## src/rtl/row_scorer_if.sv

```systemverilog
// row_scorer_if: cursor-write / submit inputs and scored-row outputs of row_scorer.
// master drives we/columnIn/value/submitted/targetFlat; slave returns the row state.
interface row_scorer_if;
    logic        we;
    logic [2:0]  columnIn;
    logic [6:0]  value;
    logic        submitted;
    logic [24:0] targetFlat;
    logic [34:0] rowValuesFlat;
    logic [34:0] scoredFlat;
    logic        scoreValid;
    logic        rejected;
    logic        busy;
    logic [2:0]  rowIndex;
    logic        doneGame;
    logic        won;

    modport master (
        output we, columnIn, value, submitted, targetFlat,
        input  rowValuesFlat, scoredFlat, scoreValid, rejected,
        input  busy, rowIndex, doneGame, won
    );

    modport slave (
        input  we, columnIn, value, submitted, targetFlat,
        output rowValuesFlat, scoredFlat, scoreValid, rejected,
        output busy, rowIndex, doneGame, won
    );
endinterface

```

## src/rtl/row_scorer.sv

```systemverilog
// row_scorer: live guess-row buffer plus Wordle scorer with duplicate-letter rules.
// Ports: clk, clr_n (async active-low), bus (row_scorer_if.slave: writes, submit, scored row, status).
module row_scorer (
    input  logic         clk,
    input  logic         clr_n,
    row_scorer_if.slave  bus
);
    typedef enum logic [2:0] {
        IDLE, GREEN, YEL0, YEL1, YEL2, YEL3, YEL4, DONE
    } state_t;

    localparam logic [4:0] BLANK = 5'd26;

    state_t      r_state;
    logic [4:0]  r_buf   [5];
    logic [4:0]  r_snap  [5];
    logic [1:0]  r_color [5];
    logic [4:0]  r_used;
    logic [34:0] r_scored;
    logic        r_scoreValid;
    logic        r_rejected;
    logic        r_busy;
    logic [2:0]  r_rowIndex;
    logic        r_done;
    logic        r_won;

    logic [4:0]  w_tgt  [5];
    logic [4:0]  w_snap [5];
    logic        w_blank;
    logic        w_wr_ok;
    logic [2:0]  w_yi;
    logic        w_found;
    logic [2:0]  w_j;
    logic        w_allgreen;
    logic [34:0] w_scored;
    logic        w_unused;

    assign w_unused = &{1'b0, bus.value[6:5]};
    assign w_wr_ok  = bus.we && (bus.columnIn <= 3'd4);

    // Snapshot always merges the current cursor value into its column.
    always_comb begin
        w_blank = 1'b0;
        for (int k = 0; k < 5; k++) begin
            w_tgt[k]  = bus.targetFlat[5*k +: 5];
            w_snap[k] = (bus.columnIn == 3'(k)) ? bus.value[4:0] : r_buf[k];
            if (w_snap[k] == BLANK) w_blank = 1'b1;
        end
    end

    // Yellow pass: descending scan so the lowest free matching slot wins.
    always_comb begin
        w_yi    = 3'(r_state) - 3'd2;
        if (w_yi > 3'd4) w_yi = 3'd0;
        w_found = 1'b0;
        w_j     = 3'd0;
        for (int j = 4; j >= 0; j--) begin
            if (!r_used[j] && w_tgt[j] == r_snap[w_yi]) begin
                w_found = 1'b1;
                w_j     = 3'(j);
            end
        end
    end

    always_comb begin
        w_allgreen = 1'b1;
        w_scored   = '0;
        for (int k = 0; k < 5; k++) begin
            if (r_color[k] != 2'd2) w_allgreen = 1'b0;
            w_scored[7*k +: 7] = {r_color[k], r_snap[k]};
        end
    end

    always_ff @(posedge clk or negedge clr_n) begin
        if (!clr_n) begin
            r_state      <= IDLE;
            r_used       <= '0;
            r_scored     <= {5{2'b00, BLANK}};
            r_scoreValid <= 1'b0;
            r_rejected   <= 1'b0;
            r_busy       <= 1'b0;
            r_rowIndex   <= 3'd0;
            r_done       <= 1'b0;
            r_won        <= 1'b0;
            for (int k = 0; k < 5; k++) begin
                r_buf[k]   <= BLANK;
                r_snap[k]  <= BLANK;
                r_color[k] <= 2'd0;
            end
        end else begin
            r_scoreValid <= 1'b0;
            r_rejected   <= 1'b0;
            unique case (r_state)
                IDLE: begin
                    if (bus.submitted && !r_done && !w_blank) begin
                        // Accepted submit: clear beats a same-cycle write.
                        for (int k = 0; k < 5; k++) begin
                            r_snap[k] <= w_snap[k];
                            r_buf[k]  <= BLANK;
                        end
                        r_busy  <= 1'b1;
                        r_state <= GREEN;
                    end else begin
                        if (bus.submitted && !r_done) r_rejected <= 1'b1;
                        for (int k = 0; k < 5; k++) begin
                            if (w_wr_ok && bus.columnIn == 3'(k))
                                r_buf[k] <= bus.value[4:0];
                        end
                    end
                end
                GREEN: begin
                    for (int k = 0; k < 5; k++) begin
                        if (r_snap[k] == w_tgt[k]) begin
                            r_color[k] <= 2'd2;
                            r_used[k]  <= 1'b1;
                        end else begin
                            r_color[k] <= 2'd0;
                            r_used[k]  <= 1'b0;
                        end
                    end
                    r_state <= YEL0;
                end
                YEL0, YEL1, YEL2, YEL3, YEL4: begin
                    if (r_color[w_yi] != 2'd2 && w_found) begin
                        r_color[w_yi] <= 2'd1;
                        r_used[w_j]   <= 1'b1;
                    end
                    r_state <= state_t'(3'(r_state) + 3'd1);
                end
                DONE: begin
                    r_scored     <= w_scored;
                    r_scoreValid <= 1'b1;
                    r_rowIndex   <= r_rowIndex + 3'd1;
                    r_busy       <= 1'b0;
                    if (w_allgreen) begin
                        r_won  <= 1'b1;
                        r_done <= 1'b1;
                    end else if (r_rowIndex == 3'd5) begin
                        r_done <= 1'b1;
                    end
                    r_state <= IDLE;
                end
                default: r_state <= IDLE;
            endcase
        end
    end

    always_comb begin
        bus.rowValuesFlat = '0;
        for (int k = 0; k < 5; k++)
            bus.rowValuesFlat[7*k +: 7] = {2'b00, r_buf[k]};
    end

    assign bus.scoredFlat = r_scored;
    assign bus.scoreValid = r_scoreValid;
    assign bus.rejected   = r_rejected;
    assign bus.busy       = r_busy;
    assign bus.rowIndex   = r_rowIndex;
    assign bus.doneGame   = r_done;
    assign bus.won        = r_won;
endmodule

```

## src/flat_wrapper.sv

```systemverilog
// flat-port wrapper written by rule: the top's interface ports become plain ports
module row_scorer_flat 
  (clk, clr_n, bus_we, bus_columnIn, bus_value, bus_submitted, bus_targetFlat, bus_rowValuesFlat, bus_scoredFlat, bus_scoreValid, bus_rejected, bus_busy, bus_rowIndex, bus_doneGame, bus_won);
  row_scorer_if bus_i ();
  input  logic clk;
  input  logic clr_n;
  input wire logic [$bits(bus_i.we)-1:0] bus_we;
  input wire logic [$bits(bus_i.columnIn)-1:0] bus_columnIn;
  input wire logic [$bits(bus_i.value)-1:0] bus_value;
  input wire logic [$bits(bus_i.submitted)-1:0] bus_submitted;
  input wire logic [$bits(bus_i.targetFlat)-1:0] bus_targetFlat;
  output wire logic [$bits(bus_i.rowValuesFlat)-1:0] bus_rowValuesFlat;
  output wire logic [$bits(bus_i.scoredFlat)-1:0] bus_scoredFlat;
  output wire logic [$bits(bus_i.scoreValid)-1:0] bus_scoreValid;
  output wire logic [$bits(bus_i.rejected)-1:0] bus_rejected;
  output wire logic [$bits(bus_i.busy)-1:0] bus_busy;
  output wire logic [$bits(bus_i.rowIndex)-1:0] bus_rowIndex;
  output wire logic [$bits(bus_i.doneGame)-1:0] bus_doneGame;
  output wire logic [$bits(bus_i.won)-1:0] bus_won;
  assign bus_i.we = bus_we;
  assign bus_i.columnIn = bus_columnIn;
  assign bus_i.value = bus_value;
  assign bus_i.submitted = bus_submitted;
  assign bus_i.targetFlat = bus_targetFlat;
  assign bus_rowValuesFlat = bus_i.rowValuesFlat;
  assign bus_scoredFlat = bus_i.scoredFlat;
  assign bus_scoreValid = bus_i.scoreValid;
  assign bus_rejected = bus_i.rejected;
  assign bus_busy = bus_i.busy;
  assign bus_rowIndex = bus_i.rowIndex;
  assign bus_doneGame = bus_i.doneGame;
  assign bus_won = bus_i.won;
  row_scorer u_core (.clk(clk), .clr_n(clr_n), .bus(bus_i));
endmodule
```

## config.mk

```make
export PLATFORM = ihp-sg13g2
export DESIGN_NAME = row_scorer_flat
export DESIGN_NICKNAME = d
export VERILOG_FILES = /design/src/rtl/row_scorer_if.sv /design/src/rtl/row_scorer.sv /design/src/flat_wrapper.sv
export SDC_FILE = /design/constraint.sdc
export NUM_CORES = 1
export LEC_CHECK = 0
export BUFFER_PORTS_ARGS = -buffer_cell sg13g2_buf_2
export CAP_MARGIN = 0
export CORE_MARGIN = 18
export CORE_UTILIZATION = 50
export DETAILED_ROUTE_END_ITERATION = 10
export MAX_ROUTING_LAYER = Metal4
export PLACE_DENSITY = 0.74
export SYNTH_ARGS = -nofsm -noshare
export SYNTH_HDL_FRONTEND = slang
export SYNTH_SLANG_ARGS = --single-unit
```

## constraint.sdc

```tcl
create_clock -name clk -period 1.65 [get_ports clk]
set_input_delay 0.2475 -clock clk [delete_from_list [all_inputs] [get_ports clk]]
set_output_delay 0.2475 -clock clk [all_outputs]
set_load 0.03 [all_outputs]
```

## ihp-sg13g2_excerpts/config.mk

```make
# Some lines of ihp-sg13g2/config.mk
# The design's config.mk overrides what is set with ?=.
export DONT_USE_CELLS += \
sg13g2_lgcp_1 \
sg13g2_sighold \
sg13g2_slgcp_1 \
sg13g2_dfrbp_2
export IO_PLACER_V ?= Metal2
export IO_PLACER_H ?= Metal3
export MIN_ROUTING_LAYER    ?= Metal2
export MAX_ROUTING_LAYER    ?= Metal5
```

## ihp-sg13g2_excerpts/tech.lef

```lef
# Some lines of ihp-sg13g2/lef/sg13g2_tech.lef
LAYER Metal2
  TYPE ROUTING ;
  DIRECTION VERTICAL ;
  PITCH 0.48 ;
  WIDTH 0.20 ;
END Metal2
LAYER Metal3
  TYPE ROUTING ;
  DIRECTION HORIZONTAL ;
  PITCH 0.42 ;
  WIDTH 0.20 ;
END Metal3
LAYER Metal4
  TYPE ROUTING ;
  DIRECTION VERTICAL ;
  PITCH 0.48 ;
  WIDTH 0.20 ;
END Metal4
LAYER Metal5
  TYPE ROUTING ;
  DIRECTION HORIZONTAL ;
  PITCH 0.42 ;
  WIDTH 0.20 ;
END Metal5
# Some lines of ihp-sg13g2/lef/sg13g2_stdcell.lef
SITE CoreSite
  CLASS CORE ;
  SIZE 0.48 BY 3.78 ;
END CoreSite
```

## ihp-sg13g2_excerpts/setRC.tcl

```tcl
# Some lines of ihp-sg13g2/setRC.tcl
# Resistance in kohm and capacitance in pF, per um of wire. Final timing uses extracted values instead.
set_layer_rc -layer Metal2 -resistance 2.53519E-03 -capacitance 1.69121E-04
set_layer_rc -layer Metal3 -resistance 1.54329E-03 -capacitance 1.82832E-04
set_layer_rc -layer Metal4 -resistance 6.31424E-04 -capacitance 1.66454E-04
set_layer_rc -layer Metal5 -resistance 6.84051E-04 -capacitance 8.57431E-05
set_wire_rc -signal -resistance 2.07259E-03 -capacitance 1.73072E-04
set_wire_rc -clock -resistance 2.48603E-03 -capacitance 1.44812E-04
```

## ihp-sg13g2_excerpts/cells.lib

```liberty
/* Excerpt of the cell library that the flow read, with its values unchanged. Cells: for some kinds
   of gate, the type with the most instances after synthesis of the first run. Some cells of the
   worst setup path after synthesis of the first run are included. Some of that path's arcs have
   their delay table, with only the index points near the path's slews and loads. Of an arc's
   conditions, only those that set its delay on the path are kept. Everything else is left out. */
/* ihp-sg13g2/lib/sg13g2_stdcell_typ_1p20V_25C.lib */
library (sg13g2_stdcell_typ_1p20V_25C) {
  delay_model : table_lookup;
  capacitive_load_unit (1,pf);
  leakage_power_unit : "1pW";
  time_unit : "1ns";
  voltage_unit : "1V";
  nom_temperature : 25;
  nom_voltage : 1.2;
  operating_conditions (sg13g2_stdcell_typ_1p20V_25C) {
    process : 1;
    temperature : 25;
    voltage : 1.2;
  }
  lu_table_template (TIMING_DELAY_7x7ds1) {
    variable_1 : input_net_transition;
    variable_2 : total_output_net_capacitance;
  }
  cell (sg13g2_a22oi_1) {
    area : 10.8486;
    pin (Y) {
      direction : "output";
      function : "!((A1*A2)+(B1*B2))";
      max_capacitance : 0.3;
      timing () {
        related_pin : "A1";
        timing_sense : negative_unate;
        timing_type : combinational;
        when : "(A2 * B1)";
        cell_rise (TIMING_DELAY_7x7ds1) {
          index_1 ("0.0186, 0.0966");
          index_2 ("0.001, 0.0234");
          values ( \
            "0.0540753, 0.18555", \
            "0.082028, 0.218856" \
          );
        }
      }
    }
    pin (A1) {
      direction : "input";
      capacitance : 0.00310361;
    }
    pin (A2) {
      direction : "input";
      capacitance : 0.00309569;
    }
    pin (B1) {
      direction : "input";
      capacitance : 0.00303787;
    }
    pin (B2) {
      direction : "input";
      capacitance : 0.00301539;
    }
  }
  cell (sg13g2_buf_16) {
    area : 45.36;
    pin (X) {
      direction : "output";
      function : "A";
      max_capacitance : 4.8;
      timing () {
        related_pin : "A";
        timing_sense : positive_unate;
        timing_type : combinational;
        cell_rise (TIMING_DELAY_7x7ds1) {
          index_1 ("0.0186, 0.0966");
          index_2 ("0.001, 0.3744");
          values ( \
            "0.0559696, 0.129942", \
            "0.09361, 0.168776" \
          );
        }
      }
    }
    pin (A) {
      direction : "input";
      capacitance : 0.0170499;
    }
  }
  cell (sg13g2_dfrbpq_1) {
    area : 48.9888;
    cell_leakage_power : 510.516;
    pin (Q) {
      direction : "output";
      function : "IQ";
      max_capacitance : 0.3;
      timing () {
        related_pin : "CLK";
        timing_sense : non_unate;
        timing_type : rising_edge;
        cell_rise (TIMING_DELAY_7x7ds1) {
          index_1 ("0.0186, 0.0966");
          index_2 ("0.001, 0.0234");
          values ( \
            "0.156312, 0.221556", \
            "0.193883, 0.259702" \
          );
        }
      }
    }
    pin (CLK) {
      direction : "input";
      capacitance : 0.00276968;
    }
    pin (D) {
      direction : "input";
      capacitance : 0.00141962;
    }
    pin (RESET_B) {
      direction : "input";
      capacitance : 0.00508666;
    }
    ff (IQ,IQN) {
      clear : "RESET_B'";
      clocked_on : "CLK";
      next_state : "D";
    }
  }
  cell (sg13g2_inv_1) {
    area : 5.4432;
    cell_leakage_power : 63.0032;
    pin (Y) {
      direction : "output";
      function : "!(A)";
      max_capacitance : 0.3;
    }
    pin (A) {
      direction : "input";
      capacitance : 0.00286745;
    }
  }
  cell (sg13g2_mux2_1) {
    area : 18.144;
    cell_leakage_power : 246.339;
    pin (X) {
      direction : "output";
      function : "(!S*A0)+(S*A1)";
      max_capacitance : 0.3;
      timing () {
        related_pin : "S";
        timing_sense : negative_unate;
        timing_type : combinational;
        when : "(A0 * !A1)";
        cell_fall (TIMING_DELAY_7x7ds1) {
          index_1 ("0.0186, 0.0966");
          index_2 ("0.001, 0.0234, 0.039");
          values ( \
            "0.138607, 0.204684, 0.240811", \
            "0.171992, 0.237997, 0.274246" \
          );
        }
      }
    }
    pin (A0) {
      direction : "input";
      capacitance : 0.00278055;
    }
    pin (A1) {
      direction : "input";
      capacitance : 0.00288461;
    }
    pin (S) {
      direction : "input";
      capacitance : 0.00505031;
    }
  }
  cell (sg13g2_nand2_1) {
    area : 7.2576;
    cell_leakage_power : 81.2456;
    pin (Y) {
      direction : "output";
      function : "!(A*B)";
      max_capacitance : 0.3;
    }
    pin (A) {
      direction : "input";
      capacitance : 0.00288593;
    }
    pin (B) {
      direction : "input";
      capacitance : 0.00297812;
    }
  }
  cell (sg13g2_nand3_1) {
    area : 9.072;
    pin (Y) {
      direction : "output";
      function : "!(A*B*C)";
      max_capacitance : 0.3;
      timing () {
        related_pin : "C";
        timing_sense : negative_unate;
        timing_type : combinational;
        cell_fall (TIMING_DELAY_7x7ds1) {
          index_1 ("0.0186, 0.0966, 0.174, 0.3294");
          index_2 ("0.001, 0.0234");
          values ( \
            "0.0571511, 0.192513", \
            "0.0828929, 0.223763", \
            "0.099889, 0.250183", \
            "0.123249, 0.295429" \
          );
        }
      }
    }
    pin (A) {
      direction : "input";
      capacitance : 0.00287977;
    }
    pin (B) {
      direction : "input";
      capacitance : 0.00300949;
    }
    pin (C) {
      direction : "input";
      capacitance : 0.00297917;
    }
  }
  cell (sg13g2_o21ai_1) {
    area : 9.072;
    cell_leakage_power : 126.64;
    pin (Y) {
      direction : "output";
      function : "!((A1+A2)*B1)";
      max_capacitance : 0.3;
    }
    pin (A1) {
      direction : "input";
      capacitance : 0.00337155;
    }
    pin (A2) {
      direction : "input";
      capacitance : 0.0033406;
    }
    pin (B1) {
      direction : "input";
      capacitance : 0.00320963;
    }
  }
  cell (sg13g2_or4_1) {
    area : 14.5152;
    pin (X) {
      direction : "output";
      function : "(A+B+C+D)";
      max_capacitance : 0.3;
      timing () {
        related_pin : "B";
        timing_sense : positive_unate;
        timing_type : combinational;
        cell_fall (TIMING_DELAY_7x7ds1) {
          index_1 ("0.0186, 0.0966, 0.174");
          index_2 ("0.001, 0.0234");
          values ( \
            "0.181325, 0.268258", \
            "0.207851, 0.294941", \
            "0.227657, 0.315357" \
          );
        }
      }
    }
    pin (A) {
      direction : "input";
      capacitance : 0.00258785;
    }
    pin (B) {
      direction : "input";
      capacitance : 0.00249715;
    }
    pin (C) {
      direction : "input";
      capacitance : 0.00246439;
    }
    pin (D) {
      direction : "input";
      capacitance : 0.00238229;
    }
  }
}
```

======== Word level (Yosys, flattened, before mapping) ========
Index checks and enable logic that the tools add are counted.
cells by class
  add/subtract/negate cells ............... 3
  order comparisons ....................... 6
  eq/ne operators ......................... 35
  muxes and demuxes ....................... 66
  bitwise gates (word level) .............. 5
  reductions and logical operators ........ 44
operator list
  operator                                                               count
  5-bit 2-to-1 mux                                                       13
  5-bit equality test                                                    10
  1-bit 2-to-1 mux                                                       28
  5-bit equality test, second input constant                             5
  25-bit 2-to-1 mux                                                      1
  3-bit 2-to-1 mux                                                       7
  10-bit case mux with 2 select lines                                    1
  2-bit AND reduction                                                    10
  3-bit equality test, second input constant                             6
  1-bit logical AND                                                      16
  2-bit 2-to-1 mux                                                       8
  2-bit nonzero test                                                     8
  5-bit binary-select mux with 3-bit select                              1
  3-bit by 2-bit equality test with 1-bit output, second input constant  4
  2-bit != test, second input constant                                   6
  3-bit case mux with 4 select lines                                     1
  10-bit 2-to-1 mux                                                      1
  5-bit OR                                                               2
  5-bit case mux with 2 select lines                                     1
  1-bit logical NOT                                                      7
  3-bit by 1-bit adder with 3-bit output, second input constant          2
  2-bit binary-select mux with 3-bit select                              1
  2-bit demux with 3-bit select                                          1
  3-bit by 1-bit equality test with 1-bit output, second input constant  2
  15 further kinds                                                       17
word-level totals
  register bits after elaboration ......... 111
  input port bits ......................... 39
  output and inout port bits .............. 78
  logic and storage cells ................. 183

======== Depth between registers and ports, before layout ========
Gate-level depths: netlist of the first run.
  depth after elaboration ................. 21
  gate-level depth with buffers ........... 14
  gate-level depth less buffers ........... 9

======== Worst setup path after synthesis of the first run ========
OpenSTA, ideal clock, no wires.
  kind .................................... register to register
  start point ............................. register u_core.r_state[2]
  end point ............................... register u_core.r_used[2]
  library setup time ...................... 140 ps
  data arrival time ....................... 1,609 ps
  slack ................................... -98 ps
  stages on the path, launching flop included .. 14
  period minus slack after synthesis ...... 1,748 ps
  cells stage by stage .................... dfrbpq_1 > buf_8 > buf_16 > mux2_1 > a22oi_1 > nand3_1 > a221oi_1 > nand3_1 > or4_1 > and4_1 > buf_4 > a21o_1 > buf_4 > a221oi_1
between the ends
  longest elaborated chain between the ends .. 21
  elaborated cells between the ends (all ways) .. 50
RTL lines
  element                                                                                                                                                             line                                 source
  start: declaration                                                                                                                                                  row_scorer.sv:14                     state_t r_state;
  start signal: assignment                                                                                                                                            row_scorer.sv:128                    r_state <= state_t'(3'(r_state) + 3'd1);
  3-bit by 2-bit subtractor with 3-bit output                                                                                                                         row_scorer.sv:53                     w_yi = 3'(r_state) - 3'd2;
  3-bit > comparator                                                                                                                                                  row_scorer.sv:54                     if (w_yi > 3'd4) w_yi = 3'd0;
  3-bit 2-to-1 mux                                                                                                                                                    row_scorer.sv:54
  3-bit NOT with 4-bit output (implied by the code)                                                                                                                   row_scorer.sv:58, row_scorer.sv:124
  5-bit binary-select mux with 3-bit select                                                                                                                           row_scorer.sv:58                     if (!r_used[j] && w_tgt[j] == r_snap[w_yi]) begin
  5-bit 2-to-1 mux (implied by the code) (2 in series)                                                                                                                row_scorer.sv:58
  5-bit equality test                                                                                                                                                 row_scorer.sv:58
  1-bit logical AND                                                                                                                                                   row_scorer.sv:58
  3-bit 2-to-1 mux (5 in series)                                                                                                                                      row_scorer.sv:58
  3-bit by 4-bit less-than comparator with 1-bit output (implied by the code) / 3-bit by 1-bit greater-or-equal comparator with 1-bit output (equally long branches)  row_scorer.sv:126                    r_used[w_j] <= 1'b1;
  1-bit logical AND (implied by the code)                                                                                                                             row_scorer.sv:126
  1-bit 2-to-1 mux (implied by the code)                                                                                                                              row_scorer.sv:126
  1-bit demux with 3-bit select                                                                                                                                       row_scorer.sv:126
  5-bit OR (no source line)                                                                                                                                           -
  5-bit 2-to-1 mux                                                                                                                                                    row_scorer.sv:124                    if (r_color[w_yi] != 2'd2 && w_found) begin
  5-bit case mux with 2 select lines                                                                                                                                  row_scorer.sv:93                     unique case (r_state)
  end signal: indexed assignment                                                                                                                                      row_scorer.sv:115                    r_used[k] <= 1'b1;
  end signal: indexed assignment                                                                                                                                      row_scorer.sv:118                    r_used[k] <= 1'b0;
  end signal: indexed assignment                                                                                                                                      row_scorer.sv:126
  end: declaration                                                                                                                                                    row_scorer.sv:18                     logic [4:0] r_used;
Several ways; a longest one is shown, not always the timed one. The select of a mux whose other input is x is not followed.
A chain may end at the register's enable or synchronous reset.

======== Final worst setup path of the first run ========
  start point ............................. register u_core.r_state[2]
  end point ............................... register u_core.r_color[0] in the netlist's numbering
between the ends
  longest elaborated chain between the ends .. 17
  elaborated cells between the ends (all ways) .. 45
RTL lines
  element                                                    line                                                    source
  3-bit by 2-bit subtractor with 3-bit output                row_scorer.sv:53
  3-bit > comparator                                         row_scorer.sv:54
  3-bit 2-to-1 mux                                           row_scorer.sv:54
  3-bit NOT with 4-bit output (implied by the code)          row_scorer.sv:58, row_scorer.sv:124, row_scorer.sv:125
  5-bit binary-select mux with 3-bit select                  row_scorer.sv:58
  5-bit 2-to-1 mux (implied by the code) (2 in series)       row_scorer.sv:58
  5-bit equality test                                        row_scorer.sv:58
  1-bit logical AND                                          row_scorer.sv:58
  1-bit 2-to-1 mux (5 in series)                             row_scorer.sv:58
  1-bit logical AND                                          row_scorer.sv:124
  2-bit by 1-bit != test with 1-bit output (no source line)  -
  2-bit AND reduction (no source line)                       -
  end signal: indexed assignment                             row_scorer.sv:88                                        r_color[k] <= 2'd0;
  end signal: indexed assignment                             row_scorer.sv:117                                       r_color[k] <= 2'd0;
  end signal: indexed assignment                             row_scorer.sv:125                                       r_color[w_yi] <= 2'd1;
  end: declaration                                           row_scorer.sv:17                                        logic [1:0] r_color [5];
Several ways; a longest one is shown, not always the timed one. The select of a mux whose other input is x is not followed.

======== Use of the excerpt's cells after synthesis of the first run ========
instances and area
  cell type         count  total area (um2)
  dfrbpq_1          111    5,437.8
  o21ai_1           90     816.5
  nand2_1           63     457.2
  inv_1             58     315.7
  mux2_1            54     979.8
  nand3_1           28     254.0
  a22oi_1           20     217.0
  buf_16            3      136.1
  or4_1             3      43.5
  other types (27)  284    3,001.0
  all cells         714    11,658.6

======== Slew, load and delay along the worst setup path after synthesis of the first run ========
OpenSTA, ideal clock, no wires.
start of the path
  kind .................................... register to register
  clock arrival at the launching flip-flop .. 0.0000 ns
arc by arc
  cell type  arc       transitions   slew at the input (ns)  load (pF)  arc delay (ns)  output arrival (ns)
  dfrbpq_1   CLK -> Q  rise -> rise  0.0000                  0.0087     0.1698          0.1698
  buf_8      A -> X    rise -> rise  0.0467                  0.0387     0.0844          0.2541
  buf_16     A -> X    rise -> rise  0.0338                  0.0424     0.0715          0.3256
  mux2_1     S -> X    rise -> fall  0.0252                  0.0060     0.1562          0.4819
  a22oi_1    A1 -> Y   fall -> rise  0.0449                  0.0031     0.0760          0.5579
  nand3_1    C -> Y    rise -> fall  0.0669                  0.0029     0.0851          0.6429
  a221oi_1   B1 -> Y   fall -> rise  0.0577                  0.0031     0.1278          0.7707
  nand3_1    C -> Y    rise -> fall  0.1093                  0.0081     0.1306          0.9013
  or4_1      B -> X    fall -> fall  0.0972                  0.0053     0.2248          1.1260
  and4_1     C -> X    fall -> fall  0.0496                  0.0036     0.0951          1.2211
  buf_4      A -> X    fall -> fall  0.0274                  0.0141     0.0757          1.2968
  a21o_1     A1 -> X   fall -> fall  0.0262                  0.0036     0.1022          1.3990
  buf_4      A -> X    fall -> fall  0.0301                  0.0216     0.0822          1.4813
  a221oi_1   A2 -> Y   fall -> rise  0.0317                  0.0014     0.1274          1.6086
end of the path
  data arrival time ....................... 1.6086 ns
  required time ........................... 1.5101 ns
  slack ................................... -0.0985 ns

==> summary.md, run 1 <==
| Metric | Value |
|---|---|
| Fmax | 0.530 GHz |
| Flop2flop setup slack | -0.24 ns |
| Inserted Clock Buffers | 17 |
| Reg2Reg Capture Point | u_core.r_color[0] |
| Final Hold Vio Count | 0 |
| Crit path launch | u_core.r_state[2] |
| Post-synth top area share | 46.6% |
| Setup WS post-layout | -0.235 ns |
| Clk slew on worst S/H paths | 0.03 ns |
| Share of cells above drive strength 1 | 18.8% |
| Largest family of logic cells by synthesized area | simple AND/OR/NAND/NOR gates |
| Synthesized instance count | 714 |
| Hold_buf cts | 0 |
| Net Switching | 0.00466 W |
| Crit path DAT | 2.06 ns |
| Top-count cell post-synth | dfrbpq_1 |
| Clock Latency Late Sink | 0.31 ns |
| Setup CP Type | flip-flop to flip-flop |
| CP max FO | 8 |
| I/O Buffers | 104 |
| Area Overhead vs Synth | 26.1% |
| Final Skew | 0.0105 ns |
| H-tree depth | 4 |
| Netlist cell types | 36 |
| Longest Clk Path Bufs | 2 |
| Root buffer cell | buf_8 |
| Mux share of post-synthesis cell area | 8.40% |
| CORE AREA | 23,000 um^2 |
| DIE AREA | 35,600 um^2 |
| Fin crit period | 1.89 ns |
| Initial drt markers | 437 |
| Sequential-to-total area share from yosys stat | 46.6% |
| Initial Util | 50.7% |
| # IOs | 117 |
| Leading area contributor after synthesis | dfrbpq_1 |
| Fraction of the mapped netlist area in simple logic gates | 18.3% |
| Tcrit/Tclk final | 114% |
| Xor/xnor cell area share of the yosys netlist | 4.98% |
| Post-DR wirelength/cell | 27.5 um |
| 1st-pass router iterations | 5 |
| Syn Area/Cell | 16.3 um^2 |
| Worst Path Required | 1.83 ns |
| Pwr Total | 0.0141 W |
| # DRC | 0 |
| Ranking of synthesized cells by area | dfrbpq_1, mux2_1, o21ai_1 |
| Layout Utilization | 63.9% |
| Tot GR Track Use | 14.7% |
| Failing checks | fanout limit, setup timing |
| WL final | 28.1 mm |
| Yosys Warn Count | 1 |
| Sw Ratio | 33.0% |
| Clock Sinks | 111 |
| Compound-Gate Fraction of Synth Area | 12.7% |
| Ant diodes | 0 |
| Post-DP HPWL | 22.9 mm |
| Int Pwr | 0.00948 W |
| RSZ-0062 raised after global routing | yes |
| Dpl ws | -0.224 ns |
| GPL Wtd Cong | 0.677 |
| Least-Margin Pin Slew | 0.314 ns |
| Final setup fails | 15 |
| Largest net degree at the start of global routing | 17 |
| Min-Delay Path Class | input port to flip-flop |
| Seq pwr share | 40.6% |
| Row count | 40 |
| Ys flop type | dfrbpq_1 |
| Area of the mapped netlist | 11,700 um^2 |
| Initial antenna violation count | 0 |
| Max-Cap Viols | 0 |
| FF+latch count, synth | 111 |
| Final hold slack | 0.133 ns |
| Synth top cells by count | dfrbpq_1, o21ai_1, nand2_1 |
| Worst Setup EP | u_core.r_color[0] |
| Reg2reg path depth | 12 |
| Max-fanout violation count | 1 |
| First-pass GRT wire length | 43.1 mm |
| Final nets | 1,048 |
| Max Slew Vio Count | 0 |
| Routed vias | 6,240 |
| Antenna viol nets, final | 0 |
| Outcome | finished, violations left |
| Reg-to-Reg Start | u_core.r_state[2] |
| DR vias/cell | 6.11 |
| Number of tapcells | 0 |
| Die width | 189 um |
| CTS tree | built |
| CP endpoint kind | flip-flop |
| Slew HR | 87.5% |
| Nature of the critical path startpoint | flip-flop |
| Comb pwr share | 42.9% |
| Sum Neg Setup Slack | -2.69 ns |
| Clock power frac | 16.5% |
| Pleak | 616 nW |
| Total grt overflow | 0 |
| P per Cell Area | 962 nW/um^2 |
| VDD IR-drop max | 18.0 mV |
| Vias in the first global route | 6,144 |
| Die Span Y | 189 um |
flip-flops by register name (all words and copies together), names as in the netlist:
signal / flops
u_core.bus.scoredFlat: 35
u_core.bus.rowValuesFlat: 25
u_core.r_snap: 25
u_core.r_color: 10
u_core.r_used: 5
u_core.bus.rowIndex: 3
u_core.r_state: 3
u_core.bus.busy: 1
u_core.bus.doneGame: 1
u_core.bus.rejected: 1
u_core.bus.scoreValid: 1
u_core.bus.won: 1
power by group through the flow:
stage               sequential [W]  combinational, W  clock, W
floorplan                  0.00591           0.00356         0
global placement           0.00573           0.00562         0
detailed placement         0.00577           0.00575         0
CTS                        0.00574           0.00590   0.00237
global route               0.00583           0.00658   0.00248
finish                     0.00574           0.00608   0.00233
stage by stage:
| stage | std cells | instance area, um^2 |
|---|---|---|
| 2_1_floorplan | 723 | 11700 |
| 3_3_place_gp | 971 | 13600 |
| 3_5_place_dp | 971 | 13600 |
| 4_1_cts | 1012 | 14600 |
| 5_1_grt | 1022 | 14700 |
| 6_report | 1022 | 14700 |
layout make-up:
class	instances	area, um^2
multi-input combinational	481	5220
tie	10	72.6
timing repair buffer	328	2770
clock buffer	31	851
inverter	60	334
sequential	111	5450
fill	1176	8300
clock inverter	1	5.44
placed cells by master, fill, tap and decap left out, types with 7 or more instances in the layout:
master    Yosys  final
a21o_1       10      9
a22oi_1      20     20
buf_1        34    189
xor2_1       18     18
tielo         1     10
a21oi_1      23     22
inv_1        58     59
nand3b_1     12     12
dfrbpq_1    111    107
nand2_1      63     62
and2_1       17     16
xnor2_1      22     22
o21ai_1      90     90
nand3_1      28     28
nand2b_1     11     11
nand4_1       7      7
nor2_1       36     33
mux2_1       54     54
nor4_1       10      9
nor3_1        9      7
nor2b_1      12     12
or3_1         7      7
buf_2        13    142
a221oi_1      8      8
buf_8         5      7
buf_16        3     16
or2_1         8      8
worst max-delay path: stages (launching register included):
cell and delay [ns]:
dfrbpq_2 0.22, buf_8 0.09, xnor2_1 0.10, a22oi_1 0.12
a22oi_1 0.21, buf_8 0.14, or3_1 0.08, nand4_1 0.13
or4_1 0.20, and4_1 0.12, a21o_2 0.17, buf_2 0.09
o21ai_1 0.08
timing repair:
item,CTS,global route
gates resized for setup,13,17
setup buffers,10,11
pin swaps,16,19
setup endpoints to repair,26,51
per-layer routing:
layer | track usage, % | up-vias | wire, um
Metal2 | 27.9 | 2827 | 14600
Metal3 | 15.1 | 314 | 11300
Metal4 | 1.08 | 0 | 2140
Metal1 | - | 3099 | -
Metal5 | - | - | 0
cells by family (layout without fill, tap and decap cells):
logic type      after synthesis  count (layout)
flops                       111             111
compound gates              151             151
xor+xnor                     40              40
other cells                   1              10
simple gates                236             236
buf+inv                     121             420
mux                          54              54
worst min path at each step:
stage	startpoint	depth (start not counted)	to	slack, ns
final	bus_submitted	3	u_core.bus.rejected	0.13
after global placement	u_core.bus.scoredFlat[26]	2	u_core.bus.scoredFlat[26]	0.27
after CTS	bus_submitted	3	u_core.bus.rejected	0.10
after floorplan	u_core.r_used[1]	2	u_core.r_used[1]	0.26
after detailed placement	u_core.bus.won	1	u_core.bus.won	0.28
after global routing	bus_submitted	3	u_core.bus.rejected	0.11
Note: power is estimated with default switching activity, not from simulation.
==> run 2, diff against run 1 <==
--- a/config.mk
+++ b/config.mk
@@ -5,7 +5,7 @@
 export SDC_FILE = /design/constraint.sdc
 export NUM_CORES = 1
 export LEC_CHECK = 0
-export BUFFER_PORTS_ARGS = -buffer_cell sg13g2_buf_2
+export BUFFER_PORTS_ARGS = -buffer_cell sg13g2_buf_4
 export CAP_MARGIN = 0
 export CORE_MARGIN = 18
 export CORE_UTILIZATION = 50
==> summary.md, run 2 (synthesis results as in run 1) <==
| Metric | Value |
|---|---|
| CP max FO | 8 (unchanged) |
| Clock Sinks | 111 (unchanged) |
| Flop2flop setup slack | -0.26 ns (-0.03 ns) |
| Reg2reg path depth | 12 (unchanged) |
| Setup CP Type | flip-flop to flip-flop |
| Tot GR Track Use | 14.7% (about the same) |
| CP endpoint kind | flip-flop |
| Initial drt markers | 445 (+1.8%) |
| Pleak | 605 nW (-1.7%) |
| 1st-pass router iterations | 5 (unchanged) |
| CTS tree | built |
| Tcrit/Tclk final | 116% (+1.6 points) |
| Number of tapcells | 0 (unchanged) |
| Most common library cell in the layout ignoring fill and taps | buf_1 |
| Die Span Y | 189 um (unchanged) |
| Busiest grt layer | Metal2 |
| Hold_buf cts | 0 (unchanged) |
| Largest register FFs | 35 (unchanged) |
| Final Hold Vio Count | 0 (unchanged) |
| VDD IR-drop max | 23.7 mV (+32%) |
| Crit path DAT | 2.07 ns (about the same) |
| CORE AREA | 23,000 um^2 (unchanged) |
| WL final | 27.9 mm (-0.60%) |
| Post-DR wirelength/cell | 27.7 um (+0.98%) |
| Final nets | 1,032 (-1.5%) |
| Outcome | finished, violations left |
| Reg-to-Reg Start | u_core.r_state[0] |
| Commonest cells after routing, fill and taps aside | buf_1, buf_4, dfrbpq_1, o21ai_1, nand2_1 |
| Nature of the critical path startpoint | flip-flop |
| GPL Wtd Cong | 0.672 (-0.71%) |
| Slew HR | 86.7% (-0.80 points) |
| # IOs | 117 (unchanged) |
| Share of cells above drive strength 1 | 17.5% (-1.3 points) |
| Area Overhead vs Synth | 29.7% |
| First-pass GRT wire length | 43.5 mm (+0.98%) |
| Final Skew | 0.00403 ns (-0.00650 ns) |
| Initial antenna violation count | 0 (unchanged) |
| # DRC | 0 (unchanged) |
| Pwr Total | 0.0144 W (+1.6%) |
| Worst Path Required | 1.81 ns (-0.02 ns) |
| Fin cells | 1,006 (-1.6%) |
| Max-Cap Viols | 0 (unchanged) |
| Min-Delay Path Class | input port to flip-flop |
| Inserted Clock Buffers | 17 (unchanged) |
| RSZ-0062 raised after global routing | yes |
| Vias in the first global route | 6,266 (+2.0%) |
| Failing checks | fanout limit, setup timing |
| Root buffer cell | buf_8 |
| Ant diodes | 0 (unchanged) |
| Reg2Reg Capture Point | u_core.r_color[0] |
| Longest Clk Path Bufs | 2 (unchanged) |
| Row count | 40 (unchanged) |
| Post-DP HPWL | 22.6 mm (-1.0%) |
| Routed vias | 6,195 (-0.72%) |
| DR vias/cell | 6.16 (+0.86%) |
| Die width | 189 um (unchanged) |
| Setup WS post-layout | -0.262 ns (-0.0267 ns) |
| Antenna viol nets, final | 0 (unchanged) |
| P per Cell Area | 951 nW/um^2 (-1.2%) |
| I/O Buffers | 104 (unchanged) |
| Placed Instances | 960 (-1.1%) |
| Clk slew on worst S/H paths | 0.03 ns (about the same) |
| Clock Latency Late Sink | 0.30 ns (about the same) |
| Initial Util | 50.7% (unchanged) |
| Total grt overflow | 0 (unchanged) |
| Final setup fails | 15 (unchanged) |
| Metal3 Use GR | 15.3% (+0.28 points) |
| Least-Margin Pin Slew | 0.334 ns (+0.0202 ns) |
| Largest net degree at the start of global routing | 17 (unchanged) |
| Hold path depth | 3 (unchanged) |
| Hold Path End | u_core.bus.rejected |
| DIE AREA | 35,600 um^2 (unchanged) |
| Fin crit period | 1.91 ns (+0.0267 ns) |
| H-tree depth | 4 (unchanged) |
| Max Slew Vio Count | 0 (unchanged) |
| Max-fanout violation count | 1 (unchanged) |
| Fmax | 0.523 GHz (-1.4%) |
| Global routing usage on Metal2 | 27.8% (-0.063 points) |
| Hold path startpoint | bus_submitted |
| GRT Metal4 Usage | 0.752% (-0.33 points) |
[run 2: cell types whose count changed in the layout (fill, tap and decap cells not counted), moves of 2 or more]
cell / delta
buf_1: -7
buf_2: -116
buf_4: +107
dfrbpq_1: +2
dfrbpq_2: -2
nor3_1: +2
nor3_2: -2
[run 2: timing repair]
item,4_1_cts,5_1_grt
setup buffers,14,3
pin swaps,17,16
setup endpoints to repair,19,36
gates cloned,0,0
resized for setup,9,6
[run 2: metrics by stage]
stage                     TNS [ns]  cell area [um^2]  setup WS (ns)  hold WS [ns]  utilization, %
final                        -2.94             15100         -0.262         0.130            65.7
after global routing         -4.41             15100         -0.354         0.116            65.7
after CTS                    -2.38             15100         -0.221         0.112            65.6
after global placement       -2.04             14100         -0.158         0.276            61.3
after floorplan             -0.152             11700        -0.0788         0.261               -
after detailed placement     -4.38             14100         -0.256         0.278            61.3
[run 2: power breakdown]
part | total (W) | internal, W | switching (W)
Clock | 0.00235 | 0.00155 | 0.000800
Sequential | 0.00575 | 0.00519 | 0.000563
Combinational | 0.00628 | 0.00297 | 0.00331
[run 2: worst max-delay path by stage]
stage / cells after the start / end / from
CTS: 12 / u_core.r_color[0] / u_core.r_state[0]
global route: 12 / u_core.r_color[8] / u_core.r_state[0]
floorplan: 13 / u_core.r_used[2] / u_core.r_state[2]
global placement: 12 / u_core.r_color[4] / u_core.r_state[0]
finish: 12 / u_core.r_color[0] / u_core.r_state[0]
detailed placement: 11 / u_core.r_used[2] / u_core.r_state[0]
[run 2: worst max-delay path, cell delays in order (launching register included)]
cell	delay, ns
dfrbpq_2	0.22
buf_8	0.09
xnor2_1	0.11
a22oi_1	0.14
a22oi_1	0.19
buf_8	0.13
nand3b_1	0.10
a221oi_1	0.19
nand4_1	0.13
and2_1	0.11
a21o_2	0.18
buf_4	0.09
o21ai_1	0.09
[run 2: routing by layer]
layer	routed length [um]	share of wire [%]
Metal2	14400	51
Metal3	11500	41
Metal4	2090	7.5
Metal5	0	0
[run 2: area by class of cell]
type | count | area [um^2]
tie cells | 10 | 72.6
inverters | 60 | 334
multi-input cells | 481 | 5190
clock inverters | 1 | 5.44
repair buffers | 312 | 3220
flip-flops and latches | 111 | 5440
fillers | 1129 | 7890
clock buffers | 31 | 851
==> run 3, diff against run 2 <==
--- a/config.mk
+++ b/config.mk
@@ -12,6 +12,7 @@
 export DETAILED_ROUTE_END_ITERATION = 10
 export MAX_ROUTING_LAYER = Metal4
 export PLACE_DENSITY = 0.74
+export SETUP_SLACK_MARGIN = 0.02
 export SYNTH_ARGS = -nofsm -noshare
 export SYNTH_HDL_FRONTEND = slang
 export SYNTH_SLANG_ARGS = --single-unit
==> constraint.sdc (replaced) <==
create_clock -name clk -period 1.65 [get_ports clk]
set_input_delay 0.2475 -clock clk [delete_from_list [all_inputs] [get_ports clk]]
set_output_delay 0.2475 -clock clk [all_outputs]
set_load 0.01 [all_outputs]
==> summary.md, run 3 (synthesis results as in run 1) <==
| Metric | Value |
|---|---|
| Routed vias | 6,310 (+1.9%) |
| Initial Util | 50.7% (unchanged) |
| Most common library cell in the layout ignoring fill and taps | buf_1 |
| Tot GR Track Use | 14.7% (+0.042 points) |
| Hold_buf cts | 0 (unchanged) |
| Metal2 WL | 14.9 mm (+3.6%) |
| Number of tapcells | 0 (unchanged) |
| P per Cell Area | 916 nW/um^2 (-3.7%) |
| Post-DR wirelength/cell | 27.5 um (-0.97%) |
| Commonest cells after routing, fill and taps aside | buf_1, buf_4, dfrbpq_1, o21ai_1, nand2_1 |
| GPL Wtd Cong | 0.660 (-1.9%) |
| Setup WS post-layout | -0.310 ns (-0.0484 ns) |
| Reg-to-Reg Start | u_core.r_state[1] |
| Flop2flop setup slack | -0.31 ns (-0.05 ns) |
| Row count | 40 (unchanged) |
| Slew HR | 86.3% (-0.34 points) |
| Filler cell count | 1,104 (-2.2%) |
| # IOs | 117 (unchanged) |
| Nature of the critical path startpoint | flip-flop |
| CORE AREA | 23,000 um^2 (unchanged) |
| Crit path DAT | 2.13 ns (+0.06 ns) |
| Fmax | 0.510 GHz (-2.5%) |
| WL final | 28.2 mm (+1.1%) |
| Dpl ws | -0.293 ns (-0.0367 ns) |
| DIE AREA | 35,600 um^2 (unchanged) |
| CP endpoint kind | flip-flop |
| Final instance area | 15,300 um^2 (+1.2%) |
| Fin cells | 1,027 (+2.1%) |
| Failing checks | fanout limit, setup timing |
| Outcome | finished, violations left |
| Antenna viol nets, final | 0 (unchanged) |
| Largest register FFs | 35 (unchanged) |
| Pleak | 598 nW (-1.2%) |
| Placed Instances | 970 (+1.0%) |
| Final setup fails | 15 (unchanged) |
| Area Overhead vs Synth | 31.3% |
| DP Area | 14,200 um^2 (+0.55%) |
| Max-Cap Viols | 0 (unchanged) |
| RSZ-0062 raised after global routing | yes |
| Final Hold Vio Count | 0 (unchanged) |
| Clk slew on worst S/H paths | 0.03 ns (about the same) |
| Reg2reg path depth | 12 (unchanged) |
| Min-Delay Path Class | input port to flip-flop |
| Hold Path End | u_core.bus.rejected |
| Initial antenna violation count | 0 (unchanged) |
| Share of cells above drive strength 1 | 17.7% (+0.23 points) |
| Routed length on Metal4 | 2.01 mm (-4.1%) |
| 1st-pass router iterations | 7 (+2) |
| Clock Sinks | 111 (unchanged) |
| Largest net degree at the start of global routing | 17 (unchanged) |
| Die Span Y | 189 um (unchanged) |
| Max-fanout violation count | 1 (unchanged) |
| CTS tree | built |
| Longest Clk Path Bufs | 2 (unchanged) |
| Metal3 wire len | 11.3 mm (-1.0%) |
| First-pass GRT wire length | 43.3 mm (-0.38%) |
| Root buffer cell | buf_8 |
| VDD IR-drop max | 17.4 mV (-27%) |
| Hold path startpoint | bus_submitted |
| Hold path depth | 3 (unchanged) |
| Setup CP Type | flip-flop to flip-flop |
| Total grt overflow | 0 (unchanged) |
| Clock Latency Late Sink | 0.30 ns (about the same) |
| Inserted Clock Buffers | 17 (unchanged) |
| Reg2Reg Capture Point | u_core.r_color[0] |
| Ant diodes | 0 (unchanged) |
| I/O Buffers | 104 (unchanged) |
| Metal3 Use GR | 15.1% (-0.21 points) |
| Global routing usage on Metal2 | 28.3% (+0.50 points) |
| CP max FO | 8 (unchanged) |
| Max Slew Vio Count | 0 (unchanged) |
| Worst Path Required | 1.82 ns (about the same) |
| Busiest grt layer | Metal2 |
| Least-Margin Pin Slew | 0.343 ns (+0.00858 ns) |
| H-tree depth | 4 (unchanged) |
| Final Skew | 0.00745 ns (+0.00342 ns) |
| Final hold slack | 0.123 ns (-0.00627 ns) |
| Initial drt markers | 581 (+31%) |
| Final nets | 1,053 (+2.0%) |
| DR vias/cell | 6.14 (-0.23%) |
| Tcrit/Tclk final | 119% (+2.9 points) |
| # DRC | 0 (unchanged) |
| Post-DP HPWL | 22.9 mm (+1.2%) |
| Vias in the first global route | 6,145 (-1.9%) |
| GRT Metal4 Usage | 0.664% (-0.088 points) |
| Fin crit period | 1.96 ns (+0.0484 ns) |
| Die width | 189 um (unchanged) |
run 3: critical path, cell delays in order, from the launching register on:
cell and delay [ns]:
dfrbpq_1 0.22, buf_4 0.14, inv_1 0.05, a22oi_1 0.10, a22oi_1 0.21, buf_8 0.14
o21ai_1 0.13, and4_1 0.19, nand4_1 0.16, and4_1 0.14, a21o_2 0.18, buf_2 0.09
o21ai_1 0.08
run 3: final cells by class:
class                      count  area [um^2]  area share [%]
clock buffer                  31          851            5.56
sequential                   111         5450            35.6
multi-input combinational    481         5220            34.1
clock inverter                 1         5.44          0.0356
inverter                      60          334            2.18
tie                           10         72.6           0.474
timing repair buffer         333         3380            22.1
run 3: timing repair:
item	4_1_cts	5_1_grt
cloned	0	0
hold endpoints to repair	0	0
pin swaps	15	21
setup endpoints to repair	14	42
resized for setup	9	17
setup buffers	9	21
run 3: worst max-delay path by stage:
stage                           start           endpoint  slack [ns]  cells after the start
global placement    u_core.r_state[2]  u_core.r_color[8]       -0.16                     13
global route        u_core.r_state[0]  u_core.r_color[7]       -0.43                     11
CTS                 u_core.r_state[0]  u_core.r_color[8]       -0.21                     13
floorplan           u_core.r_state[2]   u_core.r_used[2]       -0.08                     13
detailed placement  u_core.r_state[1]  u_core.r_color[8]       -0.29                     12
finish              u_core.r_state[1]  u_core.r_color[0]       -0.31                     12
run 3: layer usage:
layer | part of all wire (%) | up-vias
Metal1 | - | 3109
Metal2 | 53 | 2874
Metal3 | 40 | 327
Metal4 | 7.1 | 0
Metal5 | 0 | -
run 3: metrics by stage:
stage          total power [W]  setup TNS, ns  util (%)
2_1_floorplan          0.00899         -0.152         -
3_3_place_gp            0.0112          -2.26      61.6
3_5_place_dp            0.0114          -4.24      61.6
4_1_cts                 0.0139          -2.27      65.8
5_1_grt                 0.0148          -5.27      66.5
6_report                0.0140          -3.60      66.5
run 3: report_power, final:
part	total, W	switching (W)	internal [W]
sequential	0.00575	0.000554	0.00519
clock	0.00233	0.000782	0.00155
combinational	0.00593	0.00291	0.00303
total	0.0140	0.00424	0.00977
